--- config.mk ---
export PLATFORM = ihp-sg13g2
export DESIGN_NAME = button_reader
export DESIGN_NICKNAME = d
export VERILOG_FILES = /design/src/rtl/button_reader_pkg.sv /design/src/rtl/button_reader_sync_2ff.sv /design/src/rtl/button_reader.sv
export SDC_FILE = /design/constraint.sdc
export NUM_CORES = 1
export LEC_CHECK = 0
export ABC_AREA = 1
export BUFFER_PORTS_ARGS = -buffer_cell sg13g2_buf_2
export CORE_MARGIN = 25
export CORE_UTILIZATION = 35
export CTS_BUF_LIST = sg13g2_buf_16
export CTS_CLUSTER_SIZE = 7
export DETAILED_ROUTE_END_ITERATION = 10
export GPL_TIMING_DRIVEN = 0
export HOLD_SLACK_MARGIN = 0.02
export PLACE_DENSITY = 0.51
export REMOVE_ABC_BUFFERS = 1
export SLEW_MARGIN = 20
export SYNTH_ARGS = -nofsm -noshare
export SYNTH_HDL_FRONTEND = slang
export SYNTH_SLANG_ARGS = --single-unit
export TNS_END_PERCENT = 100
--- constraint.sdc ---
create_clock -name clk -period 2 [get_ports clk]
set_input_delay 0.5 -clock clk [delete_from_list [all_inputs] [get_ports clk]]
set_output_delay 0.5 -clock clk [all_outputs]
set_load 0.02 [all_outputs]
--- src/rtl/button_reader_pkg.sv ---
// rtl/button_reader_pkg.sv - board constants and debounce FSM state encoding for button_reader
package button_reader_pkg;

    localparam int CLK_HZ_DEFAULT = 25_000_000;
    localparam int MS_CYCLES      = CLK_HZ_DEFAULT / 1000;

    typedef enum logic [1:0] {
        IDLE       = 2'd0,
        DB_PRESS   = 2'd1,
        HELD       = 2'd2,
        DB_RELEASE = 2'd3
    } btn_state_t;

endpackage

--- src/rtl/button_reader_sync_2ff.sv ---
// rtl/button_reader_sync_2ff.sv - 1-bit two-flop synchroniser with configurable reset value
module sync_2ff #(
    parameter logic RST_VAL = 1'b0
) (
    input  logic clk,
    input  logic rst_n,
    input  logic d,
    output logic q
);

    logic meta;

    always_ff @(posedge clk or negedge rst_n) begin
        if (!rst_n) begin
            meta <= RST_VAL;
            q    <= RST_VAL;
        end else begin
            meta <= d;
            q    <= meta;
        end
    end

endmodule

--- src/rtl/button_reader.sv ---
// rtl/button_reader.sv - push-button conditioner: sync, debounce, press/release/long-press pulses, press counter
module button_reader
    import button_reader_pkg::*;
#(
    parameter int CLK_HZ      = CLK_HZ_DEFAULT,
    parameter int DB_CYCLES   = 250_000,
    parameter int LONG_CYCLES = 25_000_000,
    parameter bit ACTIVE_LOW  = 1'b1,
    parameter int CNT_W       = 8
) (
    input  logic             clk,
    input  logic             rst_n,
    input  logic             btn,
    output logic             btn_level,
    output logic             press,
    output logic             release_pulse,
    output logic             long_press,
    output logic [CNT_W-1:0] press_count
);

    localparam int DB_W   = (DB_CYCLES > 1) ? $clog2(DB_CYCLES) : 1;
    localparam int LONG_W = $clog2(LONG_CYCLES + 1);

    localparam logic [DB_W-1:0]   DB_LAST   = DB_W'(DB_CYCLES - 1);
    localparam logic [LONG_W-1:0] LONG_LAST = LONG_W'(LONG_CYCLES - 1);
    localparam logic [LONG_W-1:0] LONG_SAT  = LONG_W'(LONG_CYCLES);

    if (DB_CYCLES < 2) begin : g_chk_db
        $error("button_reader: DB_CYCLES must be >= 2");
    end
    if (LONG_CYCLES <= DB_CYCLES) begin : g_chk_long
        $error("button_reader: LONG_CYCLES must exceed DB_CYCLES");
    end
    if (CLK_HZ <= 0) begin : g_chk_clk
        $error("button_reader: CLK_HZ must be positive");
    end

    logic              sync_q;
    logic              act;
    btn_state_t        state;
    logic [DB_W-1:0]   db_cnt;
    logic [LONG_W-1:0] long_cnt;
    logic              long_done;
    logic [LONG_W-1:0] long_inc;
    logic              long_hit;

    // Idle level of the pad is loaded at reset so reset release never looks like a press.
    sync_2ff #(
        .RST_VAL (ACTIVE_LOW)
    ) u_sync (
        .clk   (clk),
        .rst_n (rst_n),
        .d     (btn),
        .q     (sync_q)
    );

    // Polarity-normalised pressed flag; registered so the FSM sees a clean single-fanout source.
    always_ff @(posedge clk or negedge rst_n) begin
        if (!rst_n) begin
            act <= 1'b0;
        end else begin
            act <= sync_q ^ ACTIVE_LOW;
        end
    end

    assign long_inc = (long_cnt == LONG_SAT) ? long_cnt : long_cnt + LONG_W'(1);
    assign long_hit = (long_cnt == LONG_LAST) && !long_done;

    always_ff @(posedge clk or negedge rst_n) begin
        if (!rst_n) begin
            state         <= IDLE;
            db_cnt        <= '0;
            long_cnt      <= '0;
            long_done     <= 1'b0;
            btn_level     <= 1'b0;
            press         <= 1'b0;
            release_pulse <= 1'b0;
            long_press    <= 1'b0;
            press_count   <= '0;
        end else begin
            press         <= 1'b0;
            release_pulse <= 1'b0;
            long_press    <= 1'b0;
            case (state)
                IDLE: begin
                    if (act) begin
                        state  <= DB_PRESS;
                        db_cnt <= '0;
                    end
                end
                DB_PRESS: begin
                    if (!act) begin
                        state <= IDLE;
                    end else if (db_cnt == DB_LAST) begin
                        state       <= HELD;
                        press       <= 1'b1;
                        btn_level   <= 1'b1;
                        press_count <= press_count + CNT_W'(1);
                        long_cnt    <= '0;
                        long_done   <= 1'b0;
                    end else begin
                        db_cnt <= db_cnt + DB_W'(1);
                    end
                end
                HELD: begin
                    if (!act) begin
                        state  <= DB_RELEASE;
                        db_cnt <= '0;
                    end else begin
                        long_cnt <= long_inc;
                        if (long_hit) begin
                            long_press <= 1'b1;
                            long_done  <= 1'b1;
                        end
                    end
                end
                DB_RELEASE: begin
                    // A rejected release counts as a held cycle, so a glitch of N cycles delays long_press by N.
                    if (act) begin
                        state    <= HELD;
                        long_cnt <= long_inc;
                        if (long_hit) begin
                            long_press <= 1'b1;
                            long_done  <= 1'b1;
                        end
                    end else if (db_cnt == DB_LAST) begin
                        state         <= IDLE;
                        release_pulse <= 1'b1;
                        btn_level     <= 1'b0;
                    end else begin
                        db_cnt <= db_cnt + DB_W'(1);
                    end
                end
                default: state <= IDLE;
            endcase
        end
    end

endmodule

## After elaboration in Yosys (flattened, before gate mapping)

Index checks and enable logic that the tools add are counted.

| storage, ports and cells | value |
|---|---|
| flip-flop bits (word level) | 61 |
| input bits | 3 |
| output and inout port bits | 12 |
| word-level logic and storage cells | 80 |

| operators by class | value |
|---|---|
| add/subtract/negate cells | 3 |
| eq/ne operators | 17 |
| muxes and demuxes | 35 |
| bitwise operators | 1 |
| reduce and logical (&&, ||, !) cells | 12 |

Operators by type and width:

| kind | number |
|---|---|
| $mux 25 | 4 |
| $mux 18 | 5 |
| $pmux 18 s4 | 1 |
| $eq 25x25->1 const B | 2 |
| $pmux 25 s2 | 1 |
| $add 25x1->25 const B | 1 |
| $add 18x1->18 const B | 1 |
| $eq 18x18->1 const B | 1 |
| $mux 1 | 15 |
| $reduce_and 5->1 | 3 |
| $ne 2x2->1 const B | 7 |
| $mux 2 | 6 |
| $add 8x1->8 const B | 1 |
| $pmux 2 s4 | 1 |
| $reduce_and 4->1 | 2 |
| $ne 3x3->1 const B | 2 |
| $eq 2x2->1 const B | 2 |
| $ne 2x1->1 const B | 2 |
| $pmux 1 s2 | 2 |
| $reduce_bool 2->1 | 2 |
| $reduce_and 3->1 | 1 |
| $eq 2x1->1 const B | 1 |
| $logic_not 2->1 | 1 |
| $reduce_or 2->1 | 1 |
| 3 further kinds | 3 |

## Longest topological paths before layout

Gate-level depths: netlist of run 1.

| logic depth | value |
|---|---|
| depth after elaboration | 5 |
| depth in mapped cells | 14 |
| depth with buffers taken out | 14 |

## Hierarchy

Synthesis of run 1 repeated with hierarchy kept, for this count alone.

| unflattened totals | value |
|---|---|
| cell total of the unflattened synthesis | 333 |
| area, all modules | 5,308.9 um^2 |

Modules (own cells, without submodules):

| module | instances | cells each | area an instance (um^2) | sequential area each (um^2) |
|---|---|---|---|---|
| button_reader | 1 | 329 | 5,196.4 | 2,890.3 |
| sync_2ff | 1 | 4 | 112.5 | 98.0 |

## Worst setup path before layout of run 1

No wires, ideal clock.

| timing | value |
|---|---|
| path kind | register to register |
| start point | register state[0] |
| end point | register press_count[7] |
| setup time | 0.125 ns |
| arrival | 1.266 ns |
| required time | 1.875 ns |
| setup slack | 0.610 ns |
| cell stages (with the launch flop) | 12 |
| path buffers | 1 |
| clock period less this slack | 1.390 ns |
| cells stage by stage | dfrbpq_1 inv_4 nor3_2 nand4_1 nor2_2 nand3_1 buf_4 nor4_2 nand2_2 nor2_2 and3_1 xor2_1 |

| between the ends | value |
|---|---|
| cells in the longest elaborated chain, start to end | 2 |

RTL lines:

| item | line | RTL |
|---|---|---|
| start: declaration | button_reader.sv:40 | `btn_state_t state;` |
| start signal: assignment | button_reader.sv:71 | `state <= IDLE;` |
| start signal: assignment | button_reader.sv:87 | `state <= DB_PRESS;` |
| start signal: assignment | button_reader.sv:93 | `state <= IDLE;` |
| $eq 2x1->1 | button_reader.sv:84 | `case (state)` |
| $reduce_and 3->1 (no line) | n/a |  |
| end signal: assignment | button_reader.sv:98 | `press_count <= press_count + CNT_W'(1);` |
| end: declaration | button_reader.sv:18 | `output logic [CNT_W-1:0] press_count` |

Every way passes these cells.
A chain may end at the register's enable or synchronous reset.

## Worst setup path after layout of run 1

| timing | value |
|---|---|
| start point | register state[0] |
| end point | register long_cnt[12] |

| between the ends | value |
|---|---|
| cells in the longest elaborated chain, start to end | 4 |
| elaborated cells between the ends (all ways) | 11 |
| classes of those cells | 7 x eq/ne; 1 x mux; 3 x reduce/logical |

RTL lines:

| item | line | RTL |
|---|---|---|
| $eq 2x2->1 | button_reader.sv:84 |  |
| $reduce_or 2->1 (no line) | n/a |  |
| $ne 2x2->1 (no line) (tied with other cells) | n/a |  |
| $reduce_and 5->1 (no line) | n/a |  |
| end signal: assignment | button_reader.sv:110 | `long_cnt <= long_inc;` |
| end signal: assignment | button_reader.sv:121 | `long_cnt <= long_inc;` |
| end: declaration | button_reader.sv:42 | `logic [LONG_W-1:0] long_cnt;` |

Parallel ways exist; a longest one is shown, timed or not.

==> summary.md, run 1 <==
| Metric | Value |
|---|---|
| Run status | finished with violations |
| Violated checks | max-fanout violations |
| Ports | 15 |
| HP Start | u_sync.meta |
| Count of hold-fix buffers inserted at cts | 0 |
| Placed Area | 0.00561 mm^2 |
| ANT cells | 0 |
| First-pass GRT wire length | 14.1 mm |
| GRT Resource Usage Total | between 4 and 5% |
| Die footprint | about 0.03 mm^2 |
| Nets | slightly below 400 |
| Vias | about 2300 |
| Slew HR | between 90% and 100% |
| Cell internal pwr | a little under 3 mW |
| Max-cap violations | 0 |
| Length of routed Metal4 wiring | approximately 32 um |
| Critical path fanouts, max | 8 |
| Max-fanout violation count | 1 |
| WHS | about 190 ps |
| Psw | 0.478 mW |
| Worst EP arrival | roughly 1800 ps |
| Max Clk Rate | around 0.57 GHz |
| Mapped cell area | 0.00539 mm^2 |
| Netlist cell types | 29 |
| DRT Pass-1 Iters | 4 |
| DP Cell Count | 363 |
| Die width | 174 um |
| CTS tree | built |
| Syn. warnings | 1 |
| Worst Max-Slew Pin Slew | approximately 240 ps |
| CP Data Required Time | between 2000 and 2500 ps |
| Drt total wl | around 8.4 mm |
| Hold/Removal Path Class | reg2reg |
| Flop pwr share | about half |
| Post-synth top area cell | dfrbpq_1 |
| Wire length on Metal2 | around 4.6 mm |
| FP Rows | 32 |
| Routed wire per std cell | between 20 and 25 um |
| Antenna violations before repair | 0 |
| Top FF cell, synth | dfrbpq_1 |
| Final worst path period share | between 80% and 90% |
| Die extent in y | ~170 um |
| Synth top area share | 55.4% |
| CP Class | reg2reg |
| H-tree depth | 4 |
| Starting DRT DRC Count | 87 |
| I/O Buffers | 14 |
| P_leak | 564 nW |
| Clock transition at path regs | ~20 ps |
| Clock latency on the worst-skew pair | 210 ps |
| Clk pwr share | 49.2% |
| Final Hold Fails | 0 |
| Clock Skews | roughly 3.9 ps |
| Sequential fraction of the synthesis area | between 50% and 60% |
| Final instance area | about 0.0064 mm^2 |
| IR drop worst, VDD | 0.00430 V |
| Sw Share | 14.1% |
| Hpwl dp | about 6.3 mm |
| Final setup viols | 0 |
| Via density per instance | ~5.9 |
| Power per Cell Area | roughly 530 mW/mm^2 |
| Average cell area after synthesis | roughly 16 um^2 |
| Crit end category | flip-flop |
| Final core utilization | 43.1% |
| DRC violations left | 0 |
| Max-slew violations | 0 |
| Unrepaired setup endpoints after global routing | no |
| Tapcells | 0 |
| Area contributors post-synth | dfrbpq_1 55%, nor2_1 5.7%, nor3_1 5.5%, inv_1 4.8%, nand2_1 3.4% |
| Vias in the first global route | about 2400 |
| Area Overhead vs Synth | 19.2% |
| CTS Buffer Depth | 2 |
| Clock period minus worst slack | approximately 1800 ps |
| Initial core utilization | 36.2% |
| Synthesis-stage register bit count | 61 |
| RR Startpoint | state[0] |
| Setup crit start | state[0] |
| CORE AREA | about 0.015 mm^2 |
| Logic pwr share | 1.3% |
| CTS root buf | buf_16 |
| Num CTS Buffers | 17 |
| Final ANT Viol Nets | 0 |
| Final total power | 3.39 mW |
| R2R Setup Slk | approximately 230 ps |
| Non-filler cells, final | 386 |
| Gp weighted congestion | 0.461 |
| Maximum number of pins on one net before global-route repair | 17 |
| # clock sinks | 61 |
| Metal3 wire len | around 3.8 mm |
| Layout cell share with drive strength beyond 1 | around a fifth |
| Mapped Cells | approximately 340 |
| Crit start category | flip-flop |
| Final global-route overflow total | 0 |
[final cells by class]
cell class	count	area, um^2
fill	918	8490
sequential	61	2990
multi-input combinational	212	2020
clock buffer	17	771
inverter	57	341
timing repair buffer	36	298
clock inverter	3	16.3
[cell usage after synthesis (5+ instances only)]
cell and count:
nor4_1 7, inv_1 48, nor2b_1 5, nor2_1 42, nor3_2 7, nand3_1 15, a21oi_1 17, o21ai_1 15
nand2_1 25, nor2_2 11, nand2_2 6, dfrbpq_1 61, nand4_1 8, inv_2 6, nor3_1 33
[per-layer routing]
metal / vias up / share of wire [%] / GRT usage, %
Metal2: 1013 / 54 / 9.57
Metal3: 14 / 45 / 6.89
Metal4: 0 / 0.38 / 0
Metal5: - / 0 / 0
Metal1: 1251 / - / -
[final timing paths]
check,end,cells after the start
max,long_cnt[12],15
min,u_sync.q,0
max reg2reg,long_cnt[12],15
min reg2reg,u_sync.q,0
max in group asynchronous,long_cnt[18],4
min in group asynchronous,long_cnt[17],3
[worst max-delay path: stages (launching register included)]
cell	delay, ps
dfrbpq_1	210
inv_4	60
nor3_2	70
nand4_1	130
nor2_2	120
nand3_1	130
buf_4	140
inv_4	40
buf_2	150
nor2_2	60
buf_2	140
inv_4	70
nand2_1	70
nor2_1	90
nor2_1	50
nor3_1	90
[stage by stage]
step,TNS [ps],worst slack (ps)
after floorplan,0,396
after global placement,-1610,-221
after detailed placement,-3360,-308
after CTS,0,35.0
after global routing,0,9.25
final,0,233
[state kept, by name, indices dropped and copies added, names as in the netlist]
name and cells:
u_sync.q 1, db_cnt 18, btn_level 1, long_cnt 25, press_count 8, act 1
long_done 1, press 1, release_pulse 1, long_press 1, u_sync.meta 1, state 2
[cell families (layout without fill, tap and decap cells)]
logic type / count (synthesis) / in the layout / share of synthesized area [%]
and+or+nand+nor: 172 / 172 / 29.9
AOI/OAI and AO/OA: 34 / 34 / 5.89
buffers and inverters: 62 / 113 / 7.20
xor gates and xnor gates: 6 / 6 / 1.61
DFF: 61 / 61 / 55.4
[power by group through the flow]
stage | combinational, mW | clock (mW) | sequential, mW
floorplan | 0.0172 | 0 | 1.69
global placement | 0.0380 | 0 | 1.69
detailed placement | 0.0457 | 0 | 1.69
CTS | 0.0454 | 1.69 | 1.68
global route | 0.0505 | 1.74 | 1.68
finish | 0.0440 | 1.67 | 1.68
[repair_timing]
item                                    4_1_cts  5_1_grt
pin swaps                                     2        2
endpoints found under the setup margin       22       14
hold endpoints to repair                      0        0
resized for setup                             3        2
setup buffers                                 1        2
[layout by cell type (no fill, tap or decap)]
| cell type | netlist | routed |
|---|---|---|
| inv_1 | 48 | 51 |
| nand2b_2 | 1 | 1 |
| nor2_1 | 42 | 42 |
| nand3b_1 | 2 | 2 |
| nand2_2 | 6 | 6 |
| nand2b_1 | 1 | 1 |
| buf_1 | 3 | 19 |
| nand3_1 | 15 | 15 |
| nand2_1 | 25 | 25 |
| xor2_1 | 3 | 3 |
| nor3_1 | 33 | 33 |
| nor2_2 | 11 | 11 |
| nor2b_1 | 5 | 5 |
| nor4_1 | 7 | 7 |
| o21ai_1 | 15 | 15 |
| and2_1 | 2 | 2 |
| buf_16 | 0 | 17 |
| nor2b_2 | 3 | 3 |
| nor3_2 | 7 | 7 |
| nor4_2 | 3 | 3 |
| a221oi_1 | 1 | 1 |
| inv_2 | 6 | 5 |
| buf_2 | 0 | 16 |
| and3_1 | 1 | 1 |
| xnor2_1 | 3 | 3 |
| nand4_1 | 8 | 8 |
| a21oi_1 | 17 | 17 |
| inv_4 | 3 | 4 |
| a21o_1 | 1 | 1 |
| buf_4 | 2 | 1 |
| dfrbpq_1 | 61 | 61 |
(Power assumes the default switching activity.)
==> run 2, diff against run 1 <==
Settings changed: RECOVER_POWER from default to 50.
==> run 2 against run 1 <==
The run still ends with max-fanout violations unresolved. Final area shrank 0.39%. Hold slack hardly changed. Sequential share of layout area is 0.18 points higher. First-iteration DRC count down 1.1%. Count of clock-buffer cells in the layout stayed put. Largest power group unchanged. Highest routed layer unchanged.
==> summary.md, run 2 (synthesis gave the netlist of run 1 again) <==
| Metric | Value |
|---|---|
| DRT Pass-1 Iters | 4 (unchanged) |
| CORE AREA | 0.0149 mm^2 (unchanged) |
| Most common cell after layout, fill and taps aside | dfrbpq_1 |
| Routing usage on Metal3 | 6.89% (unchanged) |
| Final instance area | 0.00641 mm^2 (-0.39%) |
| Gp weighted congestion | 0.461 (unchanged) |
| Max-fanout violation count | 1 (unchanged) |
| Critical path fanouts, max | 8 (unchanged) |
| Ports | 15 (unchanged) |
| Run status | finished with violations |
| Crit end category | flip-flop |
| Die extent in y | 174 um (unchanged) |
| P_leak | 565 nW (+0.15%) |
| Reg with most FFs | long_cnt |
| Metal3 wire len | 3.82 mm (+0.39%) |
| Critical-path top delay cell | dfrbpq_1 |
| GRT Resource Usage Total | 4.05% (unchanged) |
| Slowest Stage Delay on Critical Path | 210 ps (about the same) |
| Clock Skews | 3.94 ps (-0.00381 ps) |
| Largest regs | long_cnt: 25 flops, db_cnt: 18 flops, press_count: 8 flops |
| Max reg flops | 25 (unchanged) |
| CTS tree | built |
| Crit start category | flip-flop |
| Routed wire per std cell | 21.8 um (about the same) |
| WHS | 191 ps (-0.00600 ps) |
| Length of routed Metal4 wiring | 24 um (-25%) |
| Layout filler cell count | 919 (+0.11%) |
| Clock latency on the worst-skew pair | 210 ps (about the same) |
| Hold/Removal Path Class | reg2reg |
| Antenna violations before repair | 0 (unchanged) |
| IR drop worst, VDD | 0.00430 V (+0.11%) |
| Buf/Inv on CP | 6 (unchanged) |
| Clock transition at path regs | 20 ps (about the same) |
| Max-slew violations | 0 (unchanged) |
| Area Overhead vs Synth | 18.8% |
| Cell family with most CP delay | simple AND/OR/NAND/NOR gates |
| Worst Max-Slew Pin Slew | 248 ps (+3.47 ps) |
| Most frequent cells in the layout | 61 x dfrbpq_1, 51 x inv_1, 42 x nor2_1, 33 x nor3_1, 31 x buf_1 |
| CP Data Required Time | 2070 ps (about the same) |
| H-tree depth | 4 (unchanged) |
| Vias in the first global route | 2409 (unchanged) |
| GR Util Metal4 | 0% (unchanged) |
| # clock sinks | 61 (unchanged) |
| Final ANT Viol Nets | 0 (unchanged) |
| CTS root buf | buf_16 |
| Die width | 174 um (unchanged) |
| Nets | 388 (unchanged) |
| Via density per instance | 5.89 (-0.18%) |
| Maximum number of pins on one net before global-route repair | 17 (unchanged) |
| I/O Buffers | 14 (unchanged) |
| Power per Cell Area | 529 mW/mm^2 (+0.47%) |
| Count of hold-fix buffers inserted at cts | 0 (unchanged) |
| FP Rows | 32 (unchanged) |
| GR Util Metal2 | 9.57% (unchanged) |
| Hpwl dp | 6.34 mm (unchanged) |
| Ordered list of cells on the worst path | inv_4 > nor3_2 > nand4_1 > nor2_2 > nand3_1 > buf_4 > inv_4 > buf_2 > nor2_2 > buf_2 > inv_4 > nand2_1 > nor2_1 > nor2_1 > nor3_1 |
| Starting DRT DRC Count | 86 (-1.1%) |
| Worst EP arrival | 1830 ps (about the same) |
| Die footprint | 0.0303 mm^2 (unchanged) |
| Initial core utilization | 36.2% (unchanged) |
| Wire length on Metal2 | 4.58 mm (-0.24%) |
| CP Class | reg2reg |
| Final setup viols | 0 (unchanged) |
| DRC violations left | 0 (unchanged) |
| ANT cells | 0 (unchanged) |
| Final worst path period share | 88.1% (-0.22 points) |
| Max Clk Rate | 0.567 GHz (+0.25%) |
| Placed Area | 0.00561 mm^2 (unchanged) |
| Vias | 2274 (-0.18%) |
| Slew HR | 90.1% (-0.14 points) |
| Layout cell share with drive strength beyond 1 | 15.8% (-3.4 points) |
| Tapcells | 0 (unchanged) |
| First-pass GRT wire length | 14.1 mm (unchanged) |
| Max-cap violations | 0 (unchanged) |
| Most frequent CP cell | inv_4 |
| Drt total wl | 8.42 mm (about the same) |
| Num CTS Buffers | 17 (unchanged) |
| Clock period minus worst slack | 1760 ps (-4.35 ps) |
| Busiest grt layer | Metal2 |
| Final global-route overflow total | 0 (unchanged) |
| CTS Buffer Depth | 2 (unchanged) |
| Violated checks | max-fanout violations |
| Unrepaired setup endpoints after global routing | no |
| Final Hold Fails | 0 (unchanged) |
run 2: area by class of cell:
| type | instances | area, um^2 | share of cell area [%] |
|---|---|---|---|
| Sequential cell | 61 | 2990 | 46.6 |
| Multi-Input combinational cell | 212 | 2010 | 31.4 |
| Inverter | 57 | 341 | 5.32 |
| Clock buffer | 17 | 771 | 12.0 |
| Timing Repair Buffer | 36 | 276 | 4.30 |
| Clock inverter | 3 | 16.3 | 0.255 |
run 2: routing by layer:
metal / part of all wire [%] / up-vias
Metal3: 45 / 12
Metal1: - / 1252
Metal4: 0.29 / 0
Metal5: 0 / -
Metal2: 54 / 1010
run 2: worst register-to-register path: stages, from the launching register on:
cell,delay [ps]
dfrbpq_1,210
inv_4,60
nor3_2,70
nand4_1,130
nor2_2,130
nand3_1,130
buf_4,140
inv_4,40
buf_2,140
nor2_2,60
buf_2,140
inv_4,70
nand2_1,70
nor2_1,90
nor2_1,50
nor3_1,90
run 2: what timing repair did:
| action | in CTS | in global routing |
|---|---|---|
| gates resized for setup | 3 | 2 |
| gates cloned | 0 | 0 |
| endpoints found under the setup margin | 22 | 14 |
| pin swaps | 2 | 2 |
| setup buffers | 1 | 2 |
run 2: metrics by stage:
stage / TNS [ps] / setup slack [ps] / cells / total power [mW] / utilization [%]
6_report: 0 / 238 / 386 / 3.39 / 42.9
5_1_grt: 0 / 9.25 / 386 / 3.47 / 42.9
4_1_cts: 0 / 35.0 / 384 / 3.42 / 43.0
3_5_place_dp: -3360 / -308 / 363 / 1.73 / 37.6
3_3_place_gp: -1610 / -221 / 344 / 1.73 / 36.7
2_1_floorplan: 0 / 396 / 330 / 1.70 / -
run 2: power by group:
group	switching, mW	internal (mW)
logic	0.0312	0.0129
clock network	0.443	1.23
registers	0.00648	1.67
run 2: final timing paths:
check	start	end	slack [ps]	cells past startpoint
worst max register to register	state[0]	long_cnt[12]	240	15
max in group asynchronous	rst_n	long_cnt[18]	800	4
worst max-delay path	state[0]	long_cnt[12]	240	15
worst min register to register	u_sync.meta	u_sync.q	190	0
worst min-delay path	u_sync.meta	u_sync.q	190	0
min in group asynchronous	rst_n	long_cnt[17]	820	3
